--- src/rtl/lht_pkg.sv ---
// lht_pkg: shared defaults, update record and controller state for the LHT access controller
package lht_pkg;
  localparam int LHT_IDX_W  = 10;
  localparam int LHT_HIST_W = 10;
  typedef struct packed {
    logic [LHT_IDX_W-1:0] idx;
    logic                 taken;
  } lht_upd_t;
  typedef enum logic [1:0] {CLEAR, IDLE, UPD_WR} lht_ctrl_state_t;
endpackage

--- src/rtl/lht_upd_fifo.sv ---
// lht_upd_fifo: synchronous FIFO of pending LHT updates, flushed by an active-low sync reset
module lht_upd_fifo import lht_pkg::*; #(
  parameter int  DEPTH = 4,
  parameter type T     = lht_upd_t
) (
  input  logic                   clk_i,
  input  logic                   rst_ni,
  input  logic                   push_i,
  input  T                       data_i,
  input  logic                   pop_i,
  output T                       data_o,
  output logic                   full_o,
  output logic                   empty_o,
  output logic [$clog2(DEPTH):0] count_o
);
  localparam int AW = $clog2(DEPTH);
  T mem_q [DEPTH];
  logic [AW-1:0] wr_q, rd_q;
  logic [AW:0] cnt_q;
  assign data_o  = mem_q[rd_q];
  assign full_o  = cnt_q == (AW+1)'(DEPTH);
  assign empty_o = cnt_q == '0;
  assign count_o = cnt_q;
  always_ff @(posedge clk_i) begin
    if (!rst_ni) begin
      wr_q  <= '0;
      rd_q  <= '0;
      cnt_q <= '0;
    end else begin
      if (push_i) begin
        mem_q[wr_q] <= data_i;
        wr_q        <= wr_q + 1'b1;
      end
      if (pop_i) rd_q <= rd_q + 1'b1;
      cnt_q <= cnt_q + (AW+1)'(push_i) - (AW+1)'(pop_i);
    end
  end
endmodule

--- src/rtl/lht_access_ctrl.sv ---
// lht_access_ctrl: shares the single-port LHT RAM between lookups and queued read-modify-write updates
module lht_access_ctrl import lht_pkg::*; #(
  parameter int IDX_W          = LHT_IDX_W,
  parameter int HIST_W         = LHT_HIST_W,
  parameter int Q_DEPTH        = 4,
  parameter int MAX_STARVE     = 8,
  parameter bit CLEAR_ON_RESET = 1'b1
) (
  input  logic                     clk_i,
  input  logic                     rst_ni,
  input  logic                     lk_valid_i,
  input  logic [IDX_W-1:0]         lk_idx_i,
  output logic                     lk_ready_o,
  output logic                     lk_hist_valid_o,
  output logic [HIST_W-1:0]        lk_hist_o,
  input  logic                     up_valid_i,
  input  logic [IDX_W-1:0]         up_idx_i,
  input  logic                     up_taken_i,
  output logic                     up_ready_o,
  output logic                     ram_en_o,
  output logic                     ram_we_o,
  output logic [IDX_W-1:0]         ram_addr_o,
  output logic [HIST_W-1:0]        ram_wdata_o,
  input  logic [HIST_W-1:0]        ram_rdata_i,
  output logic [$clog2(Q_DEPTH):0] q_count_o
);
  localparam int SW = $clog2(MAX_STARVE + 1);
  typedef struct packed {
    logic [IDX_W-1:0] idx;
    logic             taken;
  } upd_t;
  lht_ctrl_state_t state_q;
  logic [IDX_W-1:0] clr_q;
  logic [SW-1:0] starve_q;
  upd_t wr_q, head, up_in;
  logic hv_q;
  logic [HIST_W-1:0] hist_q;
  logic full, empty, push, upd_go, lk_go, wr_st;
  assign up_in  = '{idx: up_idx_i, taken: up_taken_i};
  assign upd_go = state_q == IDLE && !empty && (full || !lk_valid_i || starve_q == SW'(MAX_STARVE));
  assign lk_go  = state_q == IDLE && !upd_go && lk_valid_i;
  assign push   = up_valid_i && up_ready_o;
  assign wr_st  = state_q == CLEAR || state_q == UPD_WR;
  // Reset gates every request so nothing reaches the RAM while reset is held
  assign lk_ready_o      = rst_ni && lk_go;
  assign up_ready_o      = rst_ni && state_q != CLEAR && !full;
  assign ram_en_o        = rst_ni && (wr_st || upd_go || lk_go);
  assign ram_we_o        = rst_ni && wr_st;
  assign ram_addr_o      = !ram_en_o ? '0 : state_q == CLEAR ? clr_q : state_q == UPD_WR ? wr_q.idx :
                           upd_go ? head.idx : lk_idx_i;
  assign ram_wdata_o     = ram_we_o && state_q == UPD_WR ? {ram_rdata_i[HIST_W-2:0], wr_q.taken} : '0;
  assign lk_hist_valid_o = hv_q;
  assign lk_hist_o       = hv_q ? ram_rdata_i : hist_q;
  lht_upd_fifo #(.DEPTH(Q_DEPTH), .T(upd_t)) u_fifo (
    .clk_i   (clk_i),
    .rst_ni  (rst_ni),
    .push_i  (push),
    .data_i  (up_in),
    .pop_i   (upd_go),
    .data_o  (head),
    .full_o  (full),
    .empty_o (empty),
    .count_o (q_count_o)
  );
  always_ff @(posedge clk_i) begin
    if (!rst_ni) begin
      if (CLEAR_ON_RESET) state_q <= CLEAR;
      else state_q <= IDLE;
      clr_q    <= '0;
      starve_q <= '0;
      wr_q     <= '0;
      hv_q     <= 1'b0;
      hist_q   <= '0;
    end else begin
      hv_q   <= lk_go;
      hist_q <= lk_hist_o;
      case (state_q)
        CLEAR: begin
          clr_q <= clr_q + 1'b1;
          if (&clr_q) state_q <= IDLE;
        end
        UPD_WR: state_q <= IDLE;
        IDLE:
          if (upd_go) begin
            state_q  <= UPD_WR;
            wr_q     <= head;
            starve_q <= '0;
          end else if (lk_go) starve_q <= empty ? '0 : starve_q + 1'b1;
        default: state_q <= IDLE;
      endcase
    end
  end
endmodule

--- config.mk ---
export PLATFORM = ihp-sg13g2
export DESIGN_NAME = lht_access_ctrl
export DESIGN_NICKNAME = d
export VERILOG_FILES = /design/src/rtl/lht_pkg.sv /design/src/rtl/lht_upd_fifo.sv /design/src/rtl/lht_access_ctrl.sv
export SDC_FILE = /design/constraint.sdc
export NUM_CORES = 1
export LEC_CHECK = 0
export ABC_AREA = 1
export BUFFER_PORTS_ARGS = -buffer_cell sg13g2_buf_4
export CAP_MARGIN = 20
export CELL_PAD_IN_SITES_DETAIL_PLACEMENT = 0
export CELL_PAD_IN_SITES_GLOBAL_PLACEMENT = 2
export CORE_MARGIN = 17
export CORE_UTILIZATION = 37
export CTS_CLUSTER_DIAMETER = 30
export CTS_CLUSTER_SIZE = 7
export DETAILED_ROUTE_END_ITERATION = 10
export PLACE_DENSITY = 0.85
export SLEW_MARGIN = 40
export SYNTH_ARGS = -nofsm -noshare
export SYNTH_HDL_FRONTEND = slang
export SYNTH_SLANG_ARGS = --single-unit
--- constraint.sdc ---
create_clock -name clk_i -period 1.8 [get_ports clk_i]
set_clock_uncertainty 0.1 [all_clocks]
set_input_delay 0.45 -clock clk_i [delete_from_list [all_inputs] [get_ports clk_i]]
set_output_delay 0.45 -clock clk_i [all_outputs]
set_load 0.01 [all_outputs]
==> results.txt, run 1 <==
Die height: 184 um
Share of cells above drive strength 1: 0.215
Critical Path End Type: output port
Worst hold path type: reg -> reg
Ys Warns: 1
WL/cell: 21.6 um
Vias/cell: 5.11
Detailed Routing Iterations Pass 1: 4
Pwr dens: 428 nW/um^2
Die Area: 33900 um^2
Sequential-to-total area share from yosys stat: 0.535
Netlist cell types: 33
Post-route cell area: 11500 um^2
Max-fanout violation count: 1
DRC Markers: 0
First-pass GRT wire length: 27.2 mm
Post-route Metal2 wirelength: 9.49 mm
Fin crit share: 1.10
Net Sw Frac: 0.148
Fill cell count: 1315
Post-DP Area: 10300 um^2
Htree depth: 4
Max-cap viol count: 0
Multi-input logic area: 3330 um^2
P_leak: 726 nW
Number of well taps: 0
DRT Wirelength: 16.9 mm
FF-to-FF setup slack: 0.15 ns
Initial Util: 0.377
Clock power frac: 0.400
# diodes: 0
Startpoint types: register
Maximum clock rate: 0.507 GHz
Req. time, crit path: 1.25 ns
Global route total overflow: 0
Initial antenna violation count: 0
Worst Setup Slack, final: -0.172 ns
Syn Inst Count: 530
Rows: 39
Post-Syn Area: 8330 um^2
Cells after DPL: 732
HPWL after DPL: 13.3 mm
Final Hold Fails: 0
Worst-path clk slew: 0.03 ns
Layout Area Growth over Synthesis: 37.8%
Metal3 WL: 7.21 mm
CTS tree: done
Max-slew headroom: 0.919
FF+latch area: 4460 um^2
Register bit total from synthesis: 91
Clk buf depth: 2
Unrepaired setup endpoints after global routing: yes
Vias in the first global route: 4294
Internal: 0.00419 W
GP Congestion: 0.455
Die X: 184 um
CTS sink count: 91
CTS root buf: buf_8
Place WS: -0.0894 ns
# setup viols final: 12
Number of DRC markers in iteration 0: 218
Sequential power share: 0.565
Routed wire length on Metal4: 152 um
Core area: 22100 um^2
Number of standard cells in the layout, taps in and fillers out: 780
IO Port Bufs: 72
Min Hold Slack: 0.189 ns
Clock latency on the worst-skew pair: 0.30 ns
Status: finished with violations
IO Pins: 73
Primary FF master, synth: dfrbpq_1
Slew Viols, Final: 0
Worst VDD drop: 26900 uV
Worst-path fanout max: 8
GRT Total Usage: 0.0703
Via Count: 3986
Syn Area/Cell: 15.7 um^2
Worst EP arrival: 1.42 ns
Worst-margin pin slew: 0.203 ns
Failing checks: max-fanout violations, negative setup slack
Critical path class: reg -> out
Post-route ant nets: 0
Layout Nets: 812
Largest net degree at the start of global routing: 17
Tmin final: 1.97 ns
Combinational share of power: 0.034
Num CTS Buffers: 17
P_sw: 0.000727 W
## sequential cells by signal, indices dropped and copies added, names as in the netlist, 2 cells and up, named ones only
signal / count
clr_q: 10
hist_q: 10
starve_q: 4
state_q: 2
u_fifo.count_o: 3
u_fifo.mem_q: 44
u_fifo.rd_q: 2
u_fifo.wr_q: 2
wr_q: 11
## power by group through the flow
| stage | logic, W | registers (W) | clock network, W |
|---|---|---|---|
| floorplan | 0.0000779 | 0.00280 | 0 |
| global placement | 0.000152 | 0.00280 | 0 |
| detailed placement | 0.000154 | 0.00280 | 0 |
| CTS | 0.000161 | 0.00278 | 0.00202 |
| global route | 0.000188 | 0.00278 | 0.00210 |
| finish | 0.000169 | 0.00278 | 0.00197 |
## per-layer routing
metal | global-route usage | up-vias | part of all wire
Metal3 | 0.109 | 28 | 0.43
Metal5 | 0 | - | 0
Metal4 | 0.00198 | 0 | 0.0090
Metal2 | 0.178 | 1727 | 0.56
Metal1 | - | 2231 | -
## final cells by class
class / instances / share of cell area
Sequential cell: 91 / 0.389
Tie cell: 91 / 0.0575
Clock buffer: 17 / 0.0652
Clock inverter: 5 / 0.00237
Inverter: 48 / 0.0262
Multi-Input combinational cell: 362 / 0.290
Timing Repair Buffer: 166 / 0.170
## critical path, stage by stage (launching register included)
cell	delay, ns
dfrbpq_2	0.20
inv_4	0.03
nor3_2	0.12
nor2b_2	0.05
nand2_2	0.04
nand2_2	0.05
nor2b_2	0.10
buf_8	0.12
inv_8	0.03
buf_16	0.07
nand2_2	0.03
a21o_1	0.11
a21oi_2	0.07
buf_8	0.09
## stage by stage
stage / utilization / setup TNS [ns] / total power, W
6_report: 0.520 / -1.59 / 0.00492
5_1_grt: 0.520 / -2.93 / 0.00506
4_1_cts: 0.514 / -2.25 / 0.00496
3_5_place_dp: 0.467 / -0.606 / 0.00296
3_3_place_gp: 0.467 / -0.387 / 0.00296
2_1_floorplan: - / 0 / 0.00288
## repair_timing
item,4_1_cts,5_1_grt
endpoints found under the hold margin,0,0
setup buffers,20,11
gates resized for setup,16,22
hold buffers,0,0
pin swaps,4,9
endpoints found under the setup margin,12,21
## cell families after synthesis
family          synth area share
xor+xnor                 0.00348
buf+inv                   0.0729
mux                      0.00871
compound gates             0.160
other cells             0.000871
flops                      0.535
simple gates               0.219
## cells in the final DEF (no fill, tap or decap), types with 6 or more instances in the layout
cell	n
tiehi	91
nand2_1	57
nor3_1	30
buf_8	12
inv_2	6
a22oi_1	15
buf_4	70
buf_2	12
dfrbpq_1	88
nor2_1	70
nor2_2	6
a21o_1	10
nor2b_1	12
inv_1	43
buf_1	72
buf_16	17
a21oi_2	12
nand2_2	17
a21oi_1	40
o21ai_1	62
## synthesized netlist by cell type (all sizes together), types with 3 or more instances
cell type,number,area (um^2)
dfrbpq,91,4460
nor2,76,573
nand2,74,581
o21ai,62,562
a21oi,52,483
inv,48,283
nor3,33,321
buf,28,325
nor2b,17,172
a22oi,15,163
a21o,10,127
nand2b,5,50.8
mux2,4,72.6
nand3,4,36.3
and3,3,38.1
## worst paths after layout
path | startpoint | endpoint | depth (start not counted)
worst min-delay path | u_fifo.mem_q[2][7] | u_fifo.mem_q[2][7] | 2
worst max register to register | u_fifo.count_o[2] | u_fifo.count_o[2] | 18
worst max-delay path | u_fifo.count_o[2] | ram_addr_o[6] | 13
worst min register to register | u_fifo.mem_q[2][7] | u_fifo.mem_q[2][7] | 2
Power figures use the tool's default switching activity.
==> run 2: changes to the inputs <==
- CORE_UTILIZATION: 37 -> 30
- PLACE_DENSITY: 0.85 -> 0.71
==> results.txt, run 2 (same netlist as run 1, synthesis figures left out) <==
CP max stage cell: dfrbpq_2
Number of DRC markers in iteration 0: 119
Levels on crit path: 12
Via Count: 4063
Detailed Routing Iterations Pass 1: 4
Initial Util: 0.309
Die height: 201 um
Layout Nets: 815
Largest net degree at the start of global routing: 17
CTS tree: done
Post-route setup TNS: -1.80 ns
Post-DP Area: 10300 um^2
Die Area: 40300 um^2
Vias/cell: 5.19
Net Sw Frac: 0.148
GP Congestion: 0.458
Initial antenna violation count: 0
Crit Reg-Reg Startpoint: u_fifo.count_o[0]
Largest registers: u_fifo.mem_q: 44 flops, wr_q: 11 flops
WL/cell: 22.1 um
Combinational share of power: 0.035
Max reg flops: 44
Post-route cell area: 11700 um^2
Delay-heaviest family, CP: simple AND/OR/NAND/NOR gates
Largest stage delay, worst path: 0.20 ns
Global route total overflow: 0
Share of cells above drive strength 1: 0.232
Num CTS Buffers: 17
Worst hold path type: reg -> reg
Hold Path End: u_fifo.mem_q[0][5]
Clock power frac: 0.400
# diodes: 0
Worst-path fanout max: 8
Max-fanout violation count: 1
Post-route ant nets: 0
Vias in the first global route: 4436
HPWL after DPL: 13.6 mm
Worst VDD drop: 5090 uV
GRT Total Usage: 0.0606
DRC Markers: 0
RR Endpoint: starve_q[2]
Req. time, crit path: 1.25 ns
Clock latency on the worst-skew pair: 0.30 ns
Slew Viols, Final: 0
Number of well taps: 0
IO Pins: 73
Worst EP arrival: 1.44 ns
Commonest non-fill, non-tap cell in the layout: tiehi
Cts hold-fix bufs: 0
Htree depth: 4
Worst Path Buf+Inv: 4
Final Hold Fails: 0
Core area: 27000 um^2
Most frequent cells in the layout: tiehi (91), dfrbpq_1 (84), nor2_1 (69), buf_4 (69), buf_1 (69)
CTS sink count: 91
Critical Path End Type: output port
Rows: 43
Unrepaired setup endpoints after global routing: yes
Sequential power share: 0.565
IO Port Bufs: 72
Critical path cell sequence: nor3_2 > nor2b_2 > nand2_2 > nand2_2 > nor2b_2 > buf_8 > buf_16 > buf_16 > a21oi_1 > o21ai_1 > a21oi_2 > buf_8
Clk buf depth: 2
Worst-margin pin slew: 0.273 ns
Maximum clock rate: 0.504 GHz
Max-cap viol count: 0
Hold path start: u_fifo.mem_q[0][5]
Worst Setup Slack, final: -0.185 ns
Die X: 201 um
Fin crit share: 1.10
Failing checks: max-fanout violations, negative setup slack
Internal: 0.00419 W
Max-slew headroom: 0.891
Worst R2R Path Depth: 19
P_leak: 1020 nW
First-pass GRT wire length: 27.8 mm
# setup viols final: 13
Most flops, register: u_fifo.mem_q
Startpoint types: register
Layout Area Growth over Synthesis: 40.1%
Tmin final: 1.99 ns
Pwr dens: 421 nW/um^2
FF-to-FF setup slack: -0.05 ns
P_sw: 0.000730 W
DRT Wirelength: 17.3 mm
Status: finished with violations
Critical path class: reg -> out
CTS root buf: buf_8
Worst-path clk slew: 0.03 ns
WHS Path Cells: 2
run 2: how the worst max path moves through the flow:
stage / endpoint / startpoint / slack (ns)
2_1_floorplan: ram_addr_o[0] / lk_valid_i / 0.11
3_3_place_gp: ram_addr_o[8] / lk_valid_i / -0.1
3_5_place_dp: ram_addr_o[8] / lk_valid_i / -0.12
4_1_cts: ram_addr_o[6] / u_fifo.count_o[2] / -0.20
5_1_grt: ram_addr_o[6] / starve_q[1] / -0.31
6_report: ram_addr_o[3] / u_fifo.count_o[0] / -0.19
run 2: routing by layer:
metal | vias up | wire (um) | track usage
Metal4 | 0 | 128 | 0.000777
Metal1 | 2238 | - | -
Metal2 | 1800 | 9250 | 0.145
Metal3 | 25 | 7940 | 0.101
Metal5 | - | 0 | 0
run 2: cell type report:
class	count	area [um^2]
fill	1700	15300
sequential	91	4470
multi-input combinational	362	3340
timing repair buffer	169	2120
clock buffer	17	749
tie	91	660
inverter	48	312
clock inverter	5	27.2
run 2: power by group through the flow:
stage	clock network [W]	registers, W	logic (W)
after floorplan	0	0.00280	0.0000779
after global placement	0	0.00280	0.000153
after detailed placement	0	0.00280	0.000152
after CTS	0.00202	0.00278	0.000168
after global routing	0.00210	0.00278	0.000194
final	0.00197	0.00278	0.000172
run 2: worst register-to-register path: cells and delay by family (launching register included):
family	cells	stage delay (ns)
AOI/OAI and AO/OA	1	0.08
buffers and inverters	11	0.77
DFF	1	0.20
and+or+nand+nor	7	0.56
run 2: timing repair:
item / CTS / global route
pin swaps: 6 / 8
setup buffers: 32 / 11
setup endpoints to repair: 12 / 15
gates cloned: 0 / 0
resized for setup: 42 / 25
run 2: stage by stage:
stage | instances | util | setup WS (ns) | power (W) | hold WS [ns]
5_1_grt | 783 | 0.433 | -0.306 | 0.00507 | 0.202
2_1_floorplan | 620 | - | 0.115 | 0.00288 | 0.167
3_5_place_dp | 729 | 0.382 | -0.119 | 0.00296 | 0.181
3_3_place_gp | 729 | 0.382 | -0.0977 | 0.00296 | 0.178
4_1_cts | 782 | 0.427 | -0.199 | 0.00496 | 0.190
6_report | 783 | 0.433 | -0.185 | 0.00492 | 0.186
==> run 3: changes to the inputs <==
- CTS_BUF_LIST: unset -> sg13g2_buf_4 sg13g2_buf_8
==> results.txt, run 3 (same netlist as run 1, synthesis figures left out) <==
Status: finished with violations
Failing checks: max-fanout violations, negative setup slack
# setup viols final: 11
IO Pins: 73
CTS tree: done
Net Sw Frac: 0.149
Clock latency on the worst-skew pair: 0.23 ns
Num CTS Buffers: 17
Req. time, crit path: 1.25 ns
Max-fanout violation count: 1
Cts hold-fix bufs: 0
Rows: 43
Max-cap viol count: 0
Worst R2R Path Depth: 18
Worst Setup Slack, final: -0.101 ns
DRC Markers: 0
RR Endpoint: starve_q[2]
Crit Reg-Reg Startpoint: u_fifo.count_o[0]
Hold Path End: u_fifo.mem_q[0][5]
Fill cell count: 1725
Share of cells above drive strength 1: 0.232
Routed wire length on Metal4: 61 um
Max-slew headroom: 0.891
Global route total overflow: 0
Most frequent cells in the layout: tiehi (91), dfrbpq_1 (83), nor2_1 (69), buf_1 (69), buf_4 (68)
CP max stage cell: dfrbpq_2
Post-route ant nets: 0
Core area: 27000 um^2
Post-route setup TNS: -0.827 ns
Die X: 201 um
Hold path start: u_fifo.mem_q[0][5]
Most flops, register: u_fifo.mem_q
GRT Total Usage: 0.0601
WL/cell: 21.9 um
Initial antenna violation count: 0
Detailed Routing Iterations Pass 1: 4
Sequential power share: 0.667
Layout Nets: 815
Place WS: -0.119 ns
Largest stage delay, worst path: 0.20 ns
Post-route Metal2 wirelength: 9.19 mm
HPWL after DPL: 13.6 mm
Pwr dens: 369 nW/um^2
First-pass GRT wire length: 27.5 mm
CTS sink count: 91
P_leak: 1040 nW
Slew Viols, Final: 0
# diodes: 0
Commonest non-fill, non-tap cell in the layout: tiehi
Number of DRC markers in iteration 0: 126
Worst-path clk slew: 0.03 ns
Die Area: 40300 um^2
Number of standard cells in the layout, taps in and fillers out: 783
Tmin final: 1.90 ns
Number of well taps: 0
Worst-margin pin slew: 0.273 ns
Max reg flops: 44
Worst EP arrival: 1.35 ns
Layout Area Growth over Synthesis: 35.6%
Critical path class: reg -> out
Min Hold Slack: 0.187 ns
Worst hold path type: reg -> reg
Cells after DPL: 729
Critical Path End Type: output port
FF-to-FF setup slack: 0.05 ns
DRT Wirelength: 17.2 mm
Via Count: 4062
Vias/cell: 5.19
Largest net degree at the start of global routing: 17
Die height: 201 um
CTS root buf: buf_8
Clk buf depth: 2
Vias in the first global route: 4381
Initial Util: 0.309
Internal: 0.00355 W
Final Hold Fails: 0
Multi-input logic area: 3340 um^2
Worst-path fanout max: 7
Startpoint types: register
FF+latch area: 4470 um^2
Critical path cell sequence: nor3_2 > nor2b_2 > nand2_2 > nand2_2 > nor2b_2 > buf_1 > buf_8 > a21oi_1 > o21ai_1 > a21oi_2 > buf_8
Maximum clock rate: 0.526 GHz
WHS Path Cells: 2
Metal3 WL: 7.93 mm
Largest registers: u_fifo.mem_q: 44 flops, wr_q: 11 flops
Combinational share of power: 0.041
P_sw: 0.000619 W
GP Congestion: 0.458
IO Port Bufs: 72
Clock power frac: 0.292
Total power draw: 0.00417 W
Fin crit share: 1.06
Unrepaired setup endpoints after global routing: yes
Htree depth: 4
Worst VDD drop: 3970 uV
[run 3: worst max-delay path, delay by kind of cell, from the launching register on]
| family | cells | cell delay, ns |
|---|---|---|
| DFF | 1 | 0.20 |
| buffers and inverters | 3 | 0.30 |
| and+or+nand+nor | 5 | 0.37 |
| AOI/OAI and AO/OA | 3 | 0.24 |
[run 3: area by class of cell]
| class | count | share of cell area |
|---|---|---|
| clock buffers | 17 | 0.0355 |
| clock inverters | 5 | 0.00241 |
| inverters | 48 | 0.0275 |
| multi-input cells | 362 | 0.296 |
| flip-flops and latches | 91 | 0.396 |
| tie cells | 91 | 0.0585 |
| repair buffers | 169 | 0.184 |
[run 3: worst max path at each step]
stage,endpoint,from,cells after the start
6_report,ram_addr_o[9],u_fifo.count_o[0],11
2_1_floorplan,ram_addr_o[0],lk_valid_i,8
5_1_grt,ram_addr_o[6],starve_q[1],12
4_1_cts,ram_addr_o[6],u_fifo.count_o[2],12
3_5_place_dp,ram_addr_o[8],lk_valid_i,10
3_3_place_gp,ram_addr_o[8],lk_valid_i,10
[run 3: through the flow]
step | util | area (um^2)
after global routing | 0.419 | 11300
after global placement | 0.382 | 10300
final | 0.419 | 11300
after CTS | 0.412 | 11100
after floorplan | - | 8990
after detailed placement | 0.382 | 10300
[run 3: what timing repair did]
action / CTS / global route
gates resized for setup: 36 / 27
gates cloned: 0 / 0
pin swaps: 6 / 10
setup endpoints to repair: 12 / 15
setup buffers: 26 / 13
[run 3: power by group through the flow]
stage / Combinational (W) / Clock (W) / Sequential [W]
final: 0.000173 / 0.00122 / 0.00278
after global placement: 0.000153 / 0 / 0.00280
after floorplan: 0.0000779 / 0 / 0.00280
after detailed placement: 0.000152 / 0 / 0.00280
after global routing: 0.000194 / 0.00133 / 0.00278
after CTS: 0.000167 / 0.00126 / 0.00278
[run 3: metal layers]
layer   vias to the layer above  global-route usage  share of wire
Metal1                     2237                   -              -
Metal5                        -                   0              0
Metal3                       24               0.101           0.46
Metal2                     1801               0.144           0.53
Metal4                        0                   0         0.0036
